<file path="src/rtl/maze_cursor_ctrl_pkg.sv">
// Shared constants and types for the maze cursor sequencer (package maze_pkg).
package maze_pkg;

    localparam int COLS  = 18;
    localparam int ROWS  = 11;
    localparam int CELLS = COLS * ROWS;

    localparam logic [7:0] COLLIDE_CELL = 8'd255;
    localparam logic [2:0] WIRE_NONE    = 3'b111;
    localparam logic [2:0] LAST_COLOUR  = 3'd5;

    typedef enum logic [2:0] {
        S_NAV,
        S_CUT_WAIT,
        S_DEAD,
        S_WON,
        S_OVER
    } state_t;

    typedef enum logic [1:0] {
        DIR_UP,
        DIR_DOWN,
        DIR_LEFT,
        DIR_RIGHT
    } dir_t;

    // Indexed by colour; entries 0, 6 and 7 are never valid checkpoint colours.
    localparam logic [7:0] CHECKPOINT [8] = '{8'd0, 8'd31, 8'd113, 8'd178,
                                              8'd37, 8'd139, 8'd0, 8'd0};

    function automatic logic [7:0] checkpoint_cell(input logic [2:0] colour);
        return CHECKPOINT[colour];
    endfunction

endpackage

</file>
<file path="src/rtl/maze_cursor_ctrl_if.sv">
// Game-side signal bundle of the maze cursor sequencer: buttons, tick, maze map,
// wire-cutter handshake and renderer/status outputs.
interface maze_cursor_ctrl_if #(
    parameter int CELLS = maze_pkg::CELLS
);
    logic             tick;
    logic             btn_up;
    logic             btn_down;
    logic             btn_left;
    logic             btn_right;
    logic [CELLS-1:0] mazestate;
    logic             cut_ack;
    logic             cut_ok;
    logic [7:0]       count;
    logic [2:0]       curr_colour;
    logic             cut_req;
    logic [2:0]       wire_to_cut;
    logic             game_won;
    logic             game_over;
    logic [1:0]       lives_left;

    modport master (
        output tick, btn_up, btn_down, btn_left, btn_right, mazestate, cut_ack, cut_ok,
        input  count, curr_colour, cut_req, wire_to_cut, game_won, game_over, lives_left
    );

    modport slave (
        input  tick, btn_up, btn_down, btn_left, btn_right, mazestate, cut_ack, cut_ok,
        output count, curr_colour, cut_req, wire_to_cut, game_won, game_over, lives_left
    );

endinterface

</file>
<file path="src/rtl/maze_cursor_ctrl_step.sv">
// Combinational one-cell step on the maze grid: target row/col/index and an
// off-grid flag. The target stays on the current cell when off-grid.
module maze_step #(
    parameter int COLS = maze_pkg::COLS,
    parameter int ROWS = maze_pkg::ROWS
) (
    input  logic           [3:0] row,
    input  logic           [4:0] col,
    input  maze_pkg::dir_t       dir,
    output logic           [3:0] target_row,
    output logic           [4:0] target_col,
    output logic           [7:0] target_cell,
    output logic                 off_grid
);

    localparam logic [3:0] LAST_ROW = 4'(ROWS - 1);
    localparam logic [4:0] LAST_COL = 5'(COLS - 1);
    localparam logic [7:0] COLS_W   = 8'(COLS);

    always_comb begin
        target_row = row;
        target_col = col;
        off_grid   = 1'b0;
        case (dir)
            maze_pkg::DIR_UP: begin
                if (row == 4'd0) off_grid = 1'b1;
                else             target_row = row - 4'd1;
            end
            maze_pkg::DIR_DOWN: begin
                if (row == LAST_ROW) off_grid = 1'b1;
                else                 target_row = row + 4'd1;
            end
            maze_pkg::DIR_LEFT: begin
                if (col == 5'd0) off_grid = 1'b1;
                else             target_col = col - 5'd1;
            end
            default: begin
                if (col == LAST_COL) off_grid = 1'b1;
                else                 target_col = col + 5'd1;
            end
        endcase
    end

    // Constant multiply only; the largest index (197) fits in 8 bits.
    assign target_cell = 8'(target_row) * COLS_W + 8'(target_col);

endmodule

</file>
<file path="src/rtl/maze_cursor_ctrl.sv">
// Maze wire-cutting game sequencer: cursor movement, checkpoint order, cutter
// hand-off and collision respawn. Optional lives/game-over with `define LIVES_EN.
module maze_cursor_ctrl #(
    parameter int COLS       = 18,
    parameter int ROWS       = 11,
    parameter int START_CELL = 181,
    parameter int DEAD_TICKS = 10,
    parameter int MAX_LIVES  = 3
) (
    input  logic                CLK,
    input  logic                RESET_N,
    maze_cursor_ctrl_if.slave   bus
);

    import maze_pkg::*;

    localparam int         TW         = $clog2(DEAD_TICKS + 1);
    localparam logic [3:0] START_ROW  = 4'(START_CELL / COLS);
    localparam logic [4:0] START_COL  = 5'(START_CELL % COLS);
    localparam logic [7:0] START_IDX  = 8'(START_CELL);
    localparam logic [TW-1:0] TIMER_LAST = TW'(DEAD_TICKS - 1);

    state_t        state;
    logic [3:0]    row;
    logic [4:0]    col;
    logic [7:0]    count_r;
    logic [2:0]    colour;
    logic [3:0]    respawn_row;
    logic [4:0]    respawn_col;
    logic [7:0]    respawn_cell;
    logic          cut_req_r;
    logic [2:0]    wire_r;
    logic          won_r;
    logic [TW-1:0] dead_timer;

    dir_t       dir;
    logic       btn_any;
    logic [3:0] tgt_row;
    logic [4:0] tgt_col;
    logic [7:0] tgt_cell;
    logic       off_grid;
    logic       tgt_open;
    logic       nav_move;
    state_t     death_state;

    always_comb begin
        btn_any = bus.btn_up | bus.btn_down | bus.btn_left | bus.btn_right;
        dir     = DIR_RIGHT;
        if (bus.btn_up)        dir = DIR_UP;
        else if (bus.btn_down) dir = DIR_DOWN;
        else if (bus.btn_left) dir = DIR_LEFT;
    end

    maze_step #(
        .COLS (COLS),
        .ROWS (ROWS)
    ) u_step (
        .row         (row),
        .col         (col),
        .dir         (dir),
        .target_row  (tgt_row),
        .target_col  (tgt_col),
        .target_cell (tgt_cell),
        .off_grid    (off_grid)
    );

    assign tgt_open = bus.mazestate[tgt_cell];
    assign nav_move = (state == S_NAV) && bus.tick && btn_any && !off_grid;

`ifdef LIVES_EN
    logic [1:0] lives_r;
    logic       over_r;
    logic       collide;

    // Losing the last life skips the respawn timer entirely.
    assign death_state = (lives_r == 2'd1) ? S_OVER : S_DEAD;
    assign collide     = (nav_move && !tgt_open) ||
                         ((state == S_CUT_WAIT) && bus.cut_ack && !bus.cut_ok);

    always_ff @(posedge CLK or negedge RESET_N) begin
        if (!RESET_N) begin
            lives_r <= 2'(MAX_LIVES);
            over_r  <= 1'b0;
        end else if (collide) begin
            lives_r <= lives_r - 2'd1;
            if (lives_r == 2'd1) over_r <= 1'b1;
        end
    end

    assign bus.lives_left = lives_r;
    assign bus.game_over  = over_r;
`else
    assign death_state    = S_DEAD;
    assign bus.lives_left = 2'(MAX_LIVES);
    assign bus.game_over  = 1'b0;
`endif

    always_ff @(posedge CLK or negedge RESET_N) begin
        if (!RESET_N) begin
            state        <= S_NAV;
            row          <= START_ROW;
            col          <= START_COL;
            count_r      <= START_IDX;
            colour       <= 3'd1;
            respawn_row  <= START_ROW;
            respawn_col  <= START_COL;
            respawn_cell <= START_IDX;
            cut_req_r    <= 1'b0;
            wire_r       <= WIRE_NONE;
            won_r        <= 1'b0;
            dead_timer   <= '0;
        end else begin
            case (state)
                S_NAV: begin
                    if (nav_move) begin
                        if (!tgt_open) begin
                            count_r    <= COLLIDE_CELL;
                            dead_timer <= '0;
                            state      <= death_state;
                        end else begin
                            row     <= tgt_row;
                            col     <= tgt_col;
                            count_r <= tgt_cell;
                            // Only the checkpoint of the currently required colour triggers a cut.
                            if (tgt_cell == checkpoint_cell(colour)) begin
                                cut_req_r <= 1'b1;
                                wire_r    <= colour;
                                state     <= S_CUT_WAIT;
                            end
                        end
                    end
                end
                S_CUT_WAIT: begin
                    if (bus.cut_ack) begin
                        cut_req_r <= 1'b0;
                        wire_r    <= WIRE_NONE;
                        if (bus.cut_ok) begin
                            respawn_row  <= row;
                            respawn_col  <= col;
                            respawn_cell <= count_r;
                            if (colour == LAST_COLOUR) begin
                                won_r <= 1'b1;
                                state <= S_WON;
                            end else begin
                                colour <= colour + 3'd1;
                                state  <= S_NAV;
                            end
                        end else begin
                            count_r    <= COLLIDE_CELL;
                            dead_timer <= '0;
                            state      <= death_state;
                        end
                    end
                end
                S_DEAD: begin
                    if (bus.tick) begin
                        if (dead_timer == TIMER_LAST) begin
                            row     <= respawn_row;
                            col     <= respawn_col;
                            count_r <= respawn_cell;
                            state   <= S_NAV;
                        end else begin
                            dead_timer <= dead_timer + 1'b1;
                        end
                    end
                end
                default: ;
            endcase
        end
    end

    assign bus.count       = count_r;
    assign bus.curr_colour = colour;
    assign bus.cut_req     = cut_req_r;
    assign bus.wire_to_cut = wire_r;
    assign bus.game_won    = won_r;

endmodule

</file>
<file path="src/flat_wrapper.sv">
// flat-port wrapper written by rule: the top's interface ports become plain ports
module maze_cursor_ctrl_flat import maze_pkg::*;
#(
    parameter int COLS       = 18,
    parameter int ROWS       = 11,
    parameter int START_CELL = 181,
    parameter int DEAD_TICKS = 10,
    parameter int MAX_LIVES  = 3
)
  (CLK, RESET_N, bus_tick, bus_btn_up, bus_btn_down, bus_btn_left, bus_btn_right, bus_mazestate, bus_cut_ack, bus_cut_ok, bus_count, bus_curr_colour, bus_cut_req, bus_wire_to_cut, bus_game_won, bus_game_over, bus_lives_left);
  maze_cursor_ctrl_if bus_i ();
  input  logic CLK;
  input  logic RESET_N;
  input wire logic [$bits(bus_i.tick)-1:0] bus_tick;
  input wire logic [$bits(bus_i.btn_up)-1:0] bus_btn_up;
  input wire logic [$bits(bus_i.btn_down)-1:0] bus_btn_down;
  input wire logic [$bits(bus_i.btn_left)-1:0] bus_btn_left;
  input wire logic [$bits(bus_i.btn_right)-1:0] bus_btn_right;
  input wire logic [$bits(bus_i.mazestate)-1:0] bus_mazestate;
  input wire logic [$bits(bus_i.cut_ack)-1:0] bus_cut_ack;
  input wire logic [$bits(bus_i.cut_ok)-1:0] bus_cut_ok;
  output wire logic [$bits(bus_i.count)-1:0] bus_count;
  output wire logic [$bits(bus_i.curr_colour)-1:0] bus_curr_colour;
  output wire logic [$bits(bus_i.cut_req)-1:0] bus_cut_req;
  output wire logic [$bits(bus_i.wire_to_cut)-1:0] bus_wire_to_cut;
  output wire logic [$bits(bus_i.game_won)-1:0] bus_game_won;
  output wire logic [$bits(bus_i.game_over)-1:0] bus_game_over;
  output wire logic [$bits(bus_i.lives_left)-1:0] bus_lives_left;
  assign bus_i.tick = bus_tick;
  assign bus_i.btn_up = bus_btn_up;
  assign bus_i.btn_down = bus_btn_down;
  assign bus_i.btn_left = bus_btn_left;
  assign bus_i.btn_right = bus_btn_right;
  assign bus_i.mazestate = bus_mazestate;
  assign bus_i.cut_ack = bus_cut_ack;
  assign bus_i.cut_ok = bus_cut_ok;
  assign bus_count = bus_i.count;
  assign bus_curr_colour = bus_i.curr_colour;
  assign bus_cut_req = bus_i.cut_req;
  assign bus_wire_to_cut = bus_i.wire_to_cut;
  assign bus_game_won = bus_i.game_won;
  assign bus_game_over = bus_i.game_over;
  assign bus_lives_left = bus_i.lives_left;
  maze_cursor_ctrl #(.COLS(COLS), .ROWS(ROWS), .START_CELL(START_CELL), .DEAD_TICKS(DEAD_TICKS), .MAX_LIVES(MAX_LIVES)) u_core (.CLK(CLK), .RESET_N(RESET_N), .bus(bus_i));
endmodule
</file>
<file path="config.mk">
export PLATFORM = asap7
export DESIGN_NAME = maze_cursor_ctrl_flat
export DESIGN_NICKNAME = d
export VERILOG_FILES = /design/src/rtl/maze_cursor_ctrl_pkg.sv /design/src/rtl/maze_cursor_ctrl_if.sv /design/src/rtl/maze_cursor_ctrl_step.sv /design/src/rtl/maze_cursor_ctrl.sv /design/src/flat_wrapper.sv
export SDC_FILE = /design/constraint.sdc
export NUM_CORES = 1
export LEC_CHECK = 0
export BUFFER_PORTS_ARGS = -buffer_cell BUFx4_ASAP7_75t_R
export CORE_AREA = 1.5 1.5 18.6 20.5
export CORNER = TC
export CTS_CLUSTER_SIZE = 8
export DETAILED_ROUTE_END_ITERATION = 10
export DIE_AREA = 0 0 20.1 22
export PLACE_DENSITY_LB_ADDON = 0.1
export SYNTH_ARGS = -nofsm -noshare
export SYNTH_HDL_FRONTEND = slang
export SYNTH_HIERARCHICAL = 1
export SYNTH_MINIMUM_KEEP_SIZE = 0
export SYNTH_SLANG_ARGS = --single-unit
</file>
<file path="constraint.sdc">
# times in ps, capacitances in fF
create_clock -name CLK -period 725 [get_ports CLK]
set_input_delay 36.25 -clock CLK [delete_from_list [all_inputs] [get_ports CLK]]
set_output_delay 36.25 -clock CLK [all_outputs]
set_load 5 [all_outputs]
</file>
* Word level (Yosys, flattened, before mapping) *
Memories as Yosys holds them, arrays and structs flattened.
Index checks and enable logic that the tools add are counted.

storage, ports and cells
  bits in registers = 49
  ROM bits = 64
  word-level logic and storage cells = 128
  memories kept = 1

memories
  memory           words  width  read ports  clocked after Yosys merged registers in  write ports  RTL line                    source
  (no name shown)  8      8      1           0                                        0            maze_cursor_ctrl_pkg.sv:32  return CHECKPOINT[colour];

cells by class
  $add $sub $neg = 7
  $mul = 1
  magnitude comparators = 2
  equal/unequal tests = 19
  muxes and demuxes = 61
  bitwise logic cells = 5
  reduce and logical (&&, ||, !) cells = 20

operator list
  kind                   count
  $mux W8                8
  $mux W4                12
  $mux W3                10
  $mux W5                6
  $pmux W8 S3            1
  $pmux W5 S2            2
  $pmux W4 S2            2
  $ne A2 B2 Y1 const B   6
  $pmux W4 S3            1
  $reduce_and A6 Y1      2
  $mux W1                10
  $reduce_and A5 Y1      2
  $lt A8 B9 Y1 const B   1
  $pmux W3 S3            1
  $add A4 B1 Y4 const B  2
  $add A8 B5 Y8          1
  $bmux W1 S8            1
  $eq A4 B4 Y1 const B   2
  $eq A8 B8 Y1           1
  $mux W2                4
  $reduce_and A4 Y1      2
  $mul A4 B4 Y7 const B  1
  $reduce_and A7 Y1      1
  $ne A2 B1 Y1 const B   3
  other kinds (28)       33

* Depth between registers and ports, before layout *
Gate-level depths: netlist of run 1.

  depth in word-level cells = 12
  depth in mapped cells = 24

* Hierarchy *
The synthesis of run 1 kept the hierarchy.

modules (own cells, without submodules)
  module            times used  cells an instance  area an instance (um^2)  seq. area each (um^2)
  maze_cursor_ctrl  1           728                81.181                   18.196
  maze_step         1           126                13.661                   0.000

* Worst setup path before layout of run 1 *
No wires, ideal clock.

  path kind = register to register
  start point = reg u_core.col[3]
  end point = reg u_core.cut_req_r (netlist: u_core/bus.cut_req)
  setup time = 19.0 ps
  data arrival time = 640.9 ps
  data required time = 706.0 ps
  setup slack = 65.2 ps
  cell stages (with the launch flop) = 23
  path buffers = 2
  clock period less this slack = 659.8 ps
  cells stage by stage = DFFASRHQNx1 > INVx1 > BUFx4f > OR4x1 > NOR2x1 > OR3x1 > AND3x1 > INVx1 > FAx1 > AO31x2 > AO22x2 > NAND2x2 > XNOR2x1 > BUFx2 > INVx1 > OR3x1 > AO21x1 > AND2x2 > OA33x2 > OR4x1 > NOR2x1 > AO21x1 > OA21x2

between the ends
  cells in the longest elaborated chain, start to end = 8
  elaborated cells on any way between the ends = 20
  classes of those cells = add/sub: 3; eq/ne: 5; mux: 8; reduce/logical: 4

RTL lines
  element                                                  RTL line                                                  source
  from (decl)                                              maze_cursor_ctrl.sv:25                                    logic [4:0] col;
  from (signal assigned)                                   maze_cursor_ctrl.sv:122                                   col <= tgt_col;
  from (signal assigned)                                   maze_cursor_ctrl.sv:159                                   col <= respawn_col;
  $eq A5 B5 Y1 / $logic_not A5 Y1 (equally long branches)  maze_cursor_ctrl_step.sv:38, maze_cursor_ctrl_step.sv:34
  $mux W5, on equally long branches                        maze_cursor_ctrl_step.sv:38, maze_cursor_ctrl_step.sv:34
  $pmux W5 S2 (*)                                          maze_cursor_ctrl_step.sv:24                               case (dir)
  named net u_core.tgt_col[2]                              maze_cursor_ctrl.sv:39                                    logic [4:0] tgt_col;
  $add A8 B5 Y8 (*)                                        maze_cursor_ctrl_step.sv:45                               assign target_cell = 8'(target_row) * COLS_W + 8'(target_col);
  named net u_core.tgt_cell[5]                             maze_cursor_ctrl.sv:40                                    logic [7:0] tgt_cell;
  $bmux W1 S8                                              maze_cursor_ctrl.sv:67                                    assign tgt_open = bus.mazestate[tgt_cell];
  $mux W1 (not written as such)                            maze_cursor_ctrl.sv:67
  $ne A2 B1 Y1 (no line)                                   --
  $reduce_and A5 Y1 (no line) (*)                          --
  to (signal assigned)                                     maze_cursor_ctrl.sv:108                                   cut_req_r <= 1'b0;
  to (signal assigned)                                     maze_cursor_ctrl.sv:126                                   cut_req_r <= 1'b1;
  to (signal assigned)                                     maze_cursor_ctrl.sv:135                                   cut_req_r <= 1'b0;
  to (decl)                                                maze_cursor_ctrl.sv:31                                    logic cut_req_r;

Mark *: on every way through the listed nets, which the timed path passes. The rest lies on a longest branch. The select of a mux whose other input is x is not followed.
A chain may end at the register's enable or synchronous reset.

* Worst setup path in the final report of run 1 *
  start point = reg u_core.col[0]
  end point = reg u_core.cut_req_r (netlist: u_core/bus.cut_req)

between the ends
  cells in the longest elaborated chain, start to end = 8
  elaborated cells on any way between the ends = 20
  classes of those cells = add/sub: 3; eq/ne: 5; mux: 8; reduce/logical: 4

RTL lines
  element                                      RTL line                                                  source
  $add A5 B1 Y5, or another cell as far along  maze_cursor_ctrl_step.sv:39                               else target_col = col + 5'd1;
  $mux W5, on equally long branches            maze_cursor_ctrl_step.sv:38, maze_cursor_ctrl_step.sv:34
  $pmux W5 S2 (*)                              maze_cursor_ctrl_step.sv:24
  named net u_core.tgt_col[2]                  maze_cursor_ctrl.sv:39
  $add A8 B5 Y8 (*)                            maze_cursor_ctrl_step.sv:45
  named net u_core.tgt_cell[2]                 maze_cursor_ctrl.sv:40
  $bmux W1 S8                                  maze_cursor_ctrl.sv:67
  $mux W1 (not written as such)                maze_cursor_ctrl.sv:67
  $ne A2 B1 Y1 (no line)                       --
  $reduce_and A5 Y1 (no line) (*)              --

Marks and branches as above.

==> impl_metrics.csv, run 1 <==
group,metric,value,unit
logic_synthesis,synth_top_area_share,19.2,%
global_route,groute.usage.overall,8.13,%
die,io_pins,226,
die,fp-row-count,69,
logic_synthesis,synthArstFlopShare,100,%
routing,dr_wl_m3,1360,um
setup_path,r2r_end,"u_core/bus.cut_req",
timing,layout_setup_ws,36.5,ps
logic_synthesis,synth-warning-count,34,
cells_and_area,area_growth,27.2,%
setup_path,worst-path-buf-inv,6,
routing,drt-pass1-iter-count,4,
logic_synthesis,synth_area_leaders,"DFFASRHQNx1, NAND2x1, OA211x2, INVx1, AOI211x1",
cts,cts_buffers,5,
logic_synthesis,synth.cell_area,94.8,um2
worst_hold_path,hold_depth,2,
logic_synthesis,yosys-top-cells-count,"NAND2x1, INVx1, OA211x2",
logic_synthesis,syn_area_per_cell,0.111,um2
routing,m4_length,434,um
setup_path,end_kind,"register",
setup_path,r2r_start,"u_core/col[0]",
setup_path,crit_chain,"INVx1 > BUFx3 > AND3x1 > OAI21x1 > NAND2x1 > AND3x1 > INVx1 > FAx1 > INVx1 > BUFx6f > NOR2x1 > OA211x2 > OR4x1 > AO21x1 > AO221x1 > OAI22x1 > BUFx6f > AO21x1 > OA21x2",
timing,finalCritPeriodShare,95.0,%
global_route,grt_pass1_wl,4560,um
setup_path,crit_path_max_fanout,25,
cells_and_area,drive_gt1_share,43.9,%
timing,setup_viol,0,
placement,placed_cells,1217,
die,die_h,22,um
timing,slew_viol_final,0,
global_route,grt_max_degree,96,
routing,drc,0,
setup_path,r2r_setup_slack,37,ps
timing,skew,3.71,ps
worst_hold_path,hold_class,"primary input to register",
timing,tns,0,ps
timing,fmax,1.45,GHz
die,die_w,20.1,um
routing,wirelength,3070,um
setup_path,cp_data_required_time,767,ps
job,max_cap_violations,0,
setup_path,cpPeakStageDelay,65,ps
logic_synthesis,seq_area_frac_synth,19.2,%
placement,hpwl,2450,um
die,dieArea,442,um2
cells_and_area,antenna-diode-count,0,
run_status,status,"complete, no violations",
timing,rsz0062_at_grt,"false",
placement,gp_congestion,0.566,
routing,wire_per_inst,2.50,um
logic_synthesis,syn_inst,854,
setup_path,critPathKind,"register to register",
cts,clk_pin_slew,28,ps
setup_path,cpLargestDelayFamily,"compound AO/OA/AOI/OAI gates",
die,core,318,um2
logic_synthesis,synth_largest_area_cell,"DFFASRHQNx1",
cells_and_area,fin_cells,1226,
routing,ant_nets,0,
global_route,first_global_vias,8160,
cts,cts_tree,"done",
setup_path,r2r_cells,19,
global_route,grt-ovfl-total,0,
setup_path,arrival,730,ps
routing,via_count,8532,
logic_synthesis,synth_flop_cell,"DFFASRHQNx1",
logic_synthesis,synth.most_common_cell,"NAND2x1",
timing,relSlewSlack,36.5,%
worst_hold_path,hp-start,"bus_cut_ack",
die,initial_core_util,29.8,%
cts,cts_sinks,48,
placement,port_buffers,222,
cells_and_area,final_nets,1295,
cts,clockBufferDepth,2,
cts,ctsHtreeMaxLevel,2,
routing,drt-initial-drc-count,227,
routing,drt-m2-wl,1150,um
timing,period_minus_slack,688,ps
logic_synthesis,synthDistinctLibCells,50,
placement,place_ws,16.3,ps
cts,clk_latency,58,ps
logic_synthesis,ys_seq_elements,48,
setup_path,critPathMostFrequentCell,"INVx1",
setup_path,slowest_stage,"DFFASRHQNx1",
cts,cts_root_buf,"BUFx4",
routing,drt-vias-per-instance,6.96,
worst_hold_path,hold_end,"u_core/bus.game_won",
timing,final-hold-violation-count,0,
setup_path,cp-start-kind,"register",
timing,worst_slew_pin_slew,203,ps
placed cells by master, fill, tap and decap left out, types with 27 or more instances in the layout:
master	instances
DFFASRHQNx1	48
AND2x2	41
OA211x2	87
TIEHIx1	50
NAND2x1	152
OR3x1	37
INVx1	129
OA21x2	35
AO21x1	41
AOI211x1	27
BUFx4	227
sequential cells by signal, indices dropped and copies added, names as in the netlist, 3 cells and up:
name	count
u_core/bus.count	8
u_core/bus.curr_colour	3
u_core/bus.wire_to_cut	3
u_core/col	5
u_core/dead_timer	4
u_core/respawn_cell	8
u_core/respawn_col	5
u_core/respawn_row	4
u_core/row	4
through the flow:
step / area (um2) / hold WS, ps / utilization, %
6_report: 121 / 6.86 / 37.9
5_1_grt: 121 / 3.60 / 37.9
4_1_cts: 121 / 0.594 / 37.9
3_5_place_dp: 120 / 67.8 / 37.6
3_3_place_gp: 120 / 67.5 / 37.6
2_1_floorplan: 97.0 / 9.58 / -
cell type report:
type                    count  area (um2)
fillers                  1775         197
multi-input cells         602        64.2
repair buffers            246        25.2
flip-flops and latches     48        18.2
inverters                 133        5.88
well taps                 138        4.02
tie cells                  51        2.23
clock buffers               7       0.787
clock inverters             1      0.0729
routing by layer:
metal	share of wire (%)	up-vias	global-route usage, %
M6	0	0	0
M2	37	4591	17.0
M5	4.3	0	2.25
M7	0	-	0
M1	-	3354	-
M3	44	484	15.2
M4	14	103	5.50
kinds of logic after synthesis:
| logic type | share of synthesized area, % |
|---|---|
| other | 0.0922 |
| buffers and inverters | 13.1 |
| adders and majority gates | 0.354 |
| DFF | 19.2 |
| and+or+nand+nor | 31.5 |
| AOI/OAI and AO/OA | 33.0 |
| xor gates and xnor gates | 2.77 |
worst register-to-register path: stages (launching register included):
cell and delay (ps):
DFFASRHQNx1 65, INVx1 27, BUFx3 36, AND3x1 33, OAI21x1 12, NAND2x1 13, AND3x1 34, INVx1 23
FAx1 60, INVx1 22, BUFx6f 32, NOR2x1 44, OA211x2 52, OR4x1 36, AO21x1 21, AO221x1 40
OAI22x1 20, BUFx6f 32, AO21x1 42, OA21x2 29
worst max-delay path by stage:
stage | from | to | cells after the start
after floorplan | u_core/col[3] | u_core/bus.cut_req | 22
after global placement | bus_btn_down | u_core/col[0] | 19
after detailed placement | bus_btn_down | u_core/col[1] | 19
after CTS | u_core/col[0] | u_core/row[1] | 19
after global routing | u_core/col[0] | u_core/bus.cut_req | 19
final | u_core/col[0] | u_core/bus.cut_req | 19
repair_timing:
action / CTS / global route
gates resized for setup: 0 / 1
setup endpoints to repair: 0 / 4
setup buffers: 0 / 0
hold buffers: 0 / 1
endpoints found under the hold margin: 0 / 1
Power of run 1 is not shown: default switching activity piles up to over one toggle a cycle in this logic, so the estimate is an artifact.
==> run 2: changes to the inputs <==
Settings changed: CORE_AREA 1.5 1.5 18.6 20.5 to 1.5 1.5 18 19.8, DIE_AREA 0 0 20.1 22 to 0 0 19.5 21.3, SYNTH_HIERARCHICAL 1 to unset, SYNTH_MINIMUM_KEEP_SIZE 0 to unset, TNS_END_PERCENT set to 10.
==> run 2 against run 1 <==
Net effect: fmax rose by 0.48%; global-route usage fell by 0.11 points; clock-buffer cell count fell by 1; wire length fell by 7.0%; worst hold slack improved by 2.5 ps; non-clock buffer count fell by 7; critical path depth fell by 3; register-to-register slack improved by 3 ps; first-iteration DRC count fell by 22%; clock skew rose by 0.49 ps; flip-flop and latch count did not move; critical path type unchanged; largest cell class unchanged.
==> impl_metrics.csv, run 2 <==
group,metric,value,unit
placement,port_buffers,222,
placement,hpwl,2290,um
routing,via_count,7959,
setup_path,crit_path_max_fanout,30,
cells_and_area,final_nets,1225,
timing,tns,0,ps
logic_synthesis,synth-warning-count,1,
setup_path,cpLargestDelayFamily,"simple AND/OR/NAND/NOR gates",
timing,period_minus_slack,685,ps
timing,skew,4.21,ps
timing,fmax,1.46,GHz
cts,cts_root_buf,"BUFx4",
timing,finalCritPeriodShare,94.5,%
routing,drt-vias-per-instance,6.91,
setup_path,crit_chain,"AND5x1 > OR4x1 > OA211x2 > OR2x2 > FAx1 > BUFx3 > AND2x2 > AO22x1 > OA21x2 > OR4x1 > AND4x1 > AOI22x1 > NAND2x1 > BUFx3 > AO32x1 > AOI21x1",
routing,drc,0,
job,max_cap_violations,0,
timing,rsz0062_at_grt,"false",
cts,cts_tree,"done",
cells_and_area,regArea,18.2,um2
die,dieArea,415,um2
setup_path,slowest_stage,"DFFASRHQNx1",
logic_synthesis,synth_largest_area_cell,"DFFASRHQNx1",
logic_synthesis,synth.cell_area,88.3,um2
routing,drt-initial-drc-count,177,
worst_hold_path,hold_class,"primary input to async pin",
cells_and_area,drive_gt1_share,49.4,%
timing,slew_viol_final,0,
timing,setup_viol,0,
cts,clk_pin_slew,30,ps
die,initial_core_util,29.6,%
logic_synthesis,syn_inst,788,
run_status,status,"complete, no violations",
cts,ctsHtreeMaxLevel,2,
cts,cts.repair.resized,0,
global_route,grt_max_degree,83,
cells_and_area,antenna-diode-count,0,
cts,cts_buffers,5,
timing,relSlewSlack,33.2,%
cells_and_area,multi_input_area,62.3,um2
global_route,groute.usage.overall,8.02,%
cts,clk_latency,60,ps
timing,worst_slew_pin_slew,214,ps
cts,clockBufferDepth,2,
die,fp-row-count,67,
die,die_h,21.3,um
logic_synthesis,seq_area_frac_synth,20.6,%
setup_path,end_kind,"register",
logic_synthesis,synthDistinctLibCells,39,
logic_synthesis,synth_flop_cell,"DFFASRHQNx1",
logic_synthesis,synth_top_area_share,20.6,%
die,die_w,19.5,um
setup_path,arrival,727,ps
cts,cts_setup_buffers,0,
timing,final-hold-violation-count,0,
logic_synthesis,synthArstFlopShare,100,%
cts,cts_sinks,48,
logic_synthesis,syn_area_per_cell,0.112,um2
placement,place_area,113,um2
cells_and_area,final_cell_mix,"BUFx4, AND2x2, AO21x1",
timing,layout_setup_ws,39.8,ps
routing,wirelength,2850,um
setup_path,cpPeakStageDelay,89,ps
logic_synthesis,synth_area_leaders,"DFFASRHQNx1, AND2x2, AO21x1, OA21x2, OR3x1",
setup_path,worst-path-buf-inv,2,
logic_synthesis,ys_seq_elements,48,
routing,wire_per_inst,2.48,um
die,core,298,um2
setup_path,critPathKind,"register to register",
routing,ant_nets,0,
routing,drt-pass1-iter-count,3,
die,io_pins,226,
global_route,grt_pass1_wl,4300,um
global_route,first_global_vias,7599,
setup_path,cp-start-kind,"register",
cells_and_area,fin_area,114,um2
cells_and_area,area_growth,29.4,%
placement,place_ws,42.2,ps
cells_and_area,layout_commonest_cell,"BUFx4",
logic_synthesis,yosys-top-cells-count,"AND2x2, AO21x1, INVx1",
setup_path,cp_data_required_time,767,ps
placement,gp_congestion,0.551,
logic_synthesis,synth.most_common_cell,"AND2x2",
cells_and_area,fillers,1608,
global_route,grt-ovfl-total,0,
## run 2: changes by cell type after synthesis, sizes merged, moves of 9 or more
cell / before / now
AND2: 41 / 135
AO21: 44 / 101
AO22: 2 / 17
AO33: 9 / 0
AOI211: 27 / 8
INV: 133 / 57
NAND2: 155 / 49
OA21: 35 / 47
OA211: 87 / 32
OR3: 37 / 51
## run 2: per-layer routing
metal  track usage [%]  wire (um)  vias up
M4                5.26        383       85
M6                   0          0        0
M3                14.5       1230      421
M2                17.3       1110     4270
M1                   -          -     3183
M7                   0          0        -
M5                2.56        124        0
## run 2: worst register-to-register path: cells and delay by family (launching register included)
kind / cells / stage delay, ps
buffers and inverters: 2 / 80
AND/OR/NAND/NOR: 7 / 269
adder cells (fa/ha/maj): 1 / 52
flip-flops: 1 / 89
AO/OA/AOI/OAI: 6 / 178
## run 2: final cells by class
type,instances,area share [%]
clock inverters,2,0.153
multi-input cells,614,54.5
flip-flops and latches,48,15.9
tie cells,51,1.95
well taps,134,3.42
repair buffers,239,21.3
inverters,57,2.18
clock buffers,6,0.599
## run 2: path summary, 6_finish.rpt
path / startpoint / to / slack (ps) / depth (start not counted)
max in group asynchronous: RESET_N / u_core.row[3] / 629 / 2
hold reg to reg: u_core.bus.count[7] / u_core.bus.count[7] / 57 / 1
setup / recovery: u_core.col[1] / u_core.bus.count[0] / 40 / 16
min in group CLK: bus_cut_ok / u_core.state[0] / 23 / 3
hold / removal: RESET_N / u_core.bus.count[1] / 9 / 2
setup reg to reg: u_core.col[1] / u_core.bus.count[0] / 40 / 16
## run 2: cell families after synthesis
family	share of synthesized area [%]
buffers and inverters	8.80
AND/OR/NAND/NOR	33.5
flip-flops	20.6
XOR/XNOR	2.94
AO/OA/AOI/OAI	33.1
other	0.0990
adder cells (fa/ha/maj)	0.908
## run 2: timing repair
item                                    in CTS  in global routing
endpoints found under the hold margin        7                  0
endpoints found under the setup margin       0                  0
hold buffers                                 1                  0
## run 2: stage by stage
step                      std cells  util [%]  hold WS [ps]
after global routing           1151      38.4          8.64
after CTS                      1151      38.4          12.5
final                          1151      38.4          9.35
after global placement         1142      38.1          57.6
after floorplan                 837         -          9.58
after detailed placement       1142      38.1          56.8
Power of run 2 is left out for the same reason.
==> run 3: changes to the inputs <==
Settings changed: BUFFER_PORTS_ARGS -buffer_cell BUFx4_ASAP7_75t_R to -buffer_cell BUFx2_ASAP7_75t_R, SLEW_MARGIN set to 10.
==> run 3 against run 2 <==
Net effect: critical endpoint is now u_core.col[4]; clock skew rose by 1.2 ps; register-to-register slack got worse by 2 ps; critical path depth fell by 1; setup slack got worse by 2.4 ps; die area did not move; flip-flop and latch count did not move; fmax fell by 0.35%; non-clock buffer count did not move; first-iteration DRC count rose by 22%; sequential share of layout area rose by 0.94 points; global-route usage barely moved; wire length fell by 0.95%.
==> impl_metrics.csv, run 3 (same netlist as run 2, synthesis figures left out) <==
group,metric,value,unit
timing,period_minus_slack,688,ps
timing,finalCritPeriodShare,94.8,%
cells_and_area,antenna-diode-count,0,
global_route,grt_max_degree,61,
timing,final-hold-violation-count,0,
cts,clk_latency,62,ps
die,io_pins,226,
timing,layout_setup_ws,37.4,ps
routing,drt-vias-per-instance,6.96,
placement,place_area,107,um2
setup_path,r2r_end,"u_core.col[4]",
cells_and_area,fin_area,108,um2
worst_hold_path,hold_class,"primary input to async pin",
routing,drc,0,
routing,via_count,8013,
die,core,298,um2
die,initial_core_util,29.6,%
routing,drt-initial-drc-count,216,
cts,post_cts_hold_buffer_count,0,
cts,cts_buffers,5,
setup_path,cp.depth,15,
routing,dr_wl_m3,1210,um
cts,cts_sinks,48,
routing,ant_nets,0,
global_route,grt-ovfl-total,0,
timing,setup_viol,0,
cells_and_area,fin_cells,1151,
run_status,status,"complete, no violations",
die,dieArea,415,um2
setup_path,cpPeakStageDelay,89,ps
cells_and_area,layout_commonest_cell,"BUFx2",
setup_path,cpLargestDelayFamily,"compound AO/OA/AOI/OAI gates",
cells_and_area,drive_gt1_share,49.4,%
timing,skew,5.43,ps
setup_path,cp-startpoint,"u_core.col[1]",
setup_path,critPathKind,"register to register",
cts,clk_pin_slew,33,ps
die,fp-row-count,67,
cts,cts_tree,"done",
timing,fmax,1.45,GHz
setup_path,r2r_setup_slack,37,ps
cts,ctsHtreeMaxLevel,2,
placement,placed_cells,1143,
timing,slew_viol_final,0,
placement,place_ws,50.6,ps
global_route,first_global_vias,7570,
setup_path,cp-start-kind,"register",
routing,m4_length,400,um
routing,wire_per_inst,2.46,um
cells_and_area,final_cell_mix,"BUFx2, AND2x2, AO21x1",
cts,cts.repair.resized,0,
setup_path,r2r_cells,15,
routing,drt-m2-wl,1080,um
job,max_cap_violations,0,
setup_path,critPathCapture,"u_core.col[4]",
setup_path,crit_chain,"AND5x1 > OR4x1 > OA211x2 > OR2x2 > FAx1 > BUFx3 > AND2x2 > AO22x1 > OA21x2 > OR4x1 > AND4x1 > AOI22x1 > AO31x2 > AOI211x1 > AO21x2",
cts,cts_setup_buffers,0,
routing,highest_layer,"M5",
cells_and_area,final_nets,1225,
die,die_h,21.3,um
cts,cts_root_buf,"BUFx4",
routing,wirelength,2830,um
cells_and_area,area_growth,22.2,%
timing,rsz0062_at_grt,"false",
setup_path,end_kind,"register",
placement,port_buffers,222,
setup_path,worst-path-buf-inv,1,
timing,worst_slew_pin_slew,199,ps
setup_path,critPathMostFrequentCell,"OR4x1",
setup_path,cp_data_required_time,782,ps
placement,hpwl,2280,um
setup_path,r2r_start,"u_core.col[1]",
global_route,grt_pass1_wl,4260,um
timing,tns,0,ps
setup_path,slowest_stage,"DFFASRHQNx1",
cts,clockBufferDepth,2,
setup_path,arrival,744,ps
timing,relSlewSlack,37.8,%
die,die_w,19.5,um
setup_path,crit_path_max_fanout,30,
placement,gp_congestion,0.555,
routing,drt-pass1-iter-count,4,
global_route,groute.usage.overall,7.98,%
-- run 3: worst reg2reg max path, stage delays in order (launching register included) --
cell and delay, ps:
DFFASRHQNx1 89, AND5x1 43, OR4x1 38, OA211x2 49, OR2x2 31, FAx1 53, BUFx3 54, AND2x2 55
AO22x1 31, OA21x2 25, OR4x1 42, AND4x1 24, AOI22x1 28, AO31x2 61, AOI211x1 30, AO21x2 32
-- run 3: per-layer routing --
layer  vias up  track usage, %
M5           0            2.61
M6           0               0
M4         102            5.29
M3         455            14.3
M7           -               0
M2        4273            17.1
M1        3183               -
-- run 3: stage by stage --
| stage | hold slack (ps) | util [%] |
|---|---|---|
| final | 8.45 | 36.2 |
| after global routing | 9.75 | 36.2 |
| after CTS | 14.2 | 36.2 |
| after detailed placement | 57.5 | 35.9 |
| after global placement | 57.5 | 35.9 |
| after floorplan | 9.58 | - |
-- run 3: worst min path at each step --
stage,slack (ps),start,depth (start not counted),to
final,8,RESET_N,2,u_core.respawn_cell[3]
after global routing,10,RESET_N,2,u_core.respawn_cell[1]
after CTS,14,bus_cut_ok,3,u_core.state[0]
after detailed placement,57,u_core.bus.count[7],1,u_core.bus.count[7]
after global placement,57,u_core.bus.count[7],1,u_core.bus.count[7]
after floorplan,10,RESET_N,0,u_core.bus.count[0]
-- run 3: final cells by class --
class,instances,area (um2)
clock buffer,5,0.510
clock inverter,3,0.467
fill,1641,190
inverter,57,2.49
multi-input combinational,614,62.3
sequential,48,18.2
tap,134,3.91
tie,51,2.23
timing repair buffer,239,17.8
Power of run 3 is left out for the same reason.
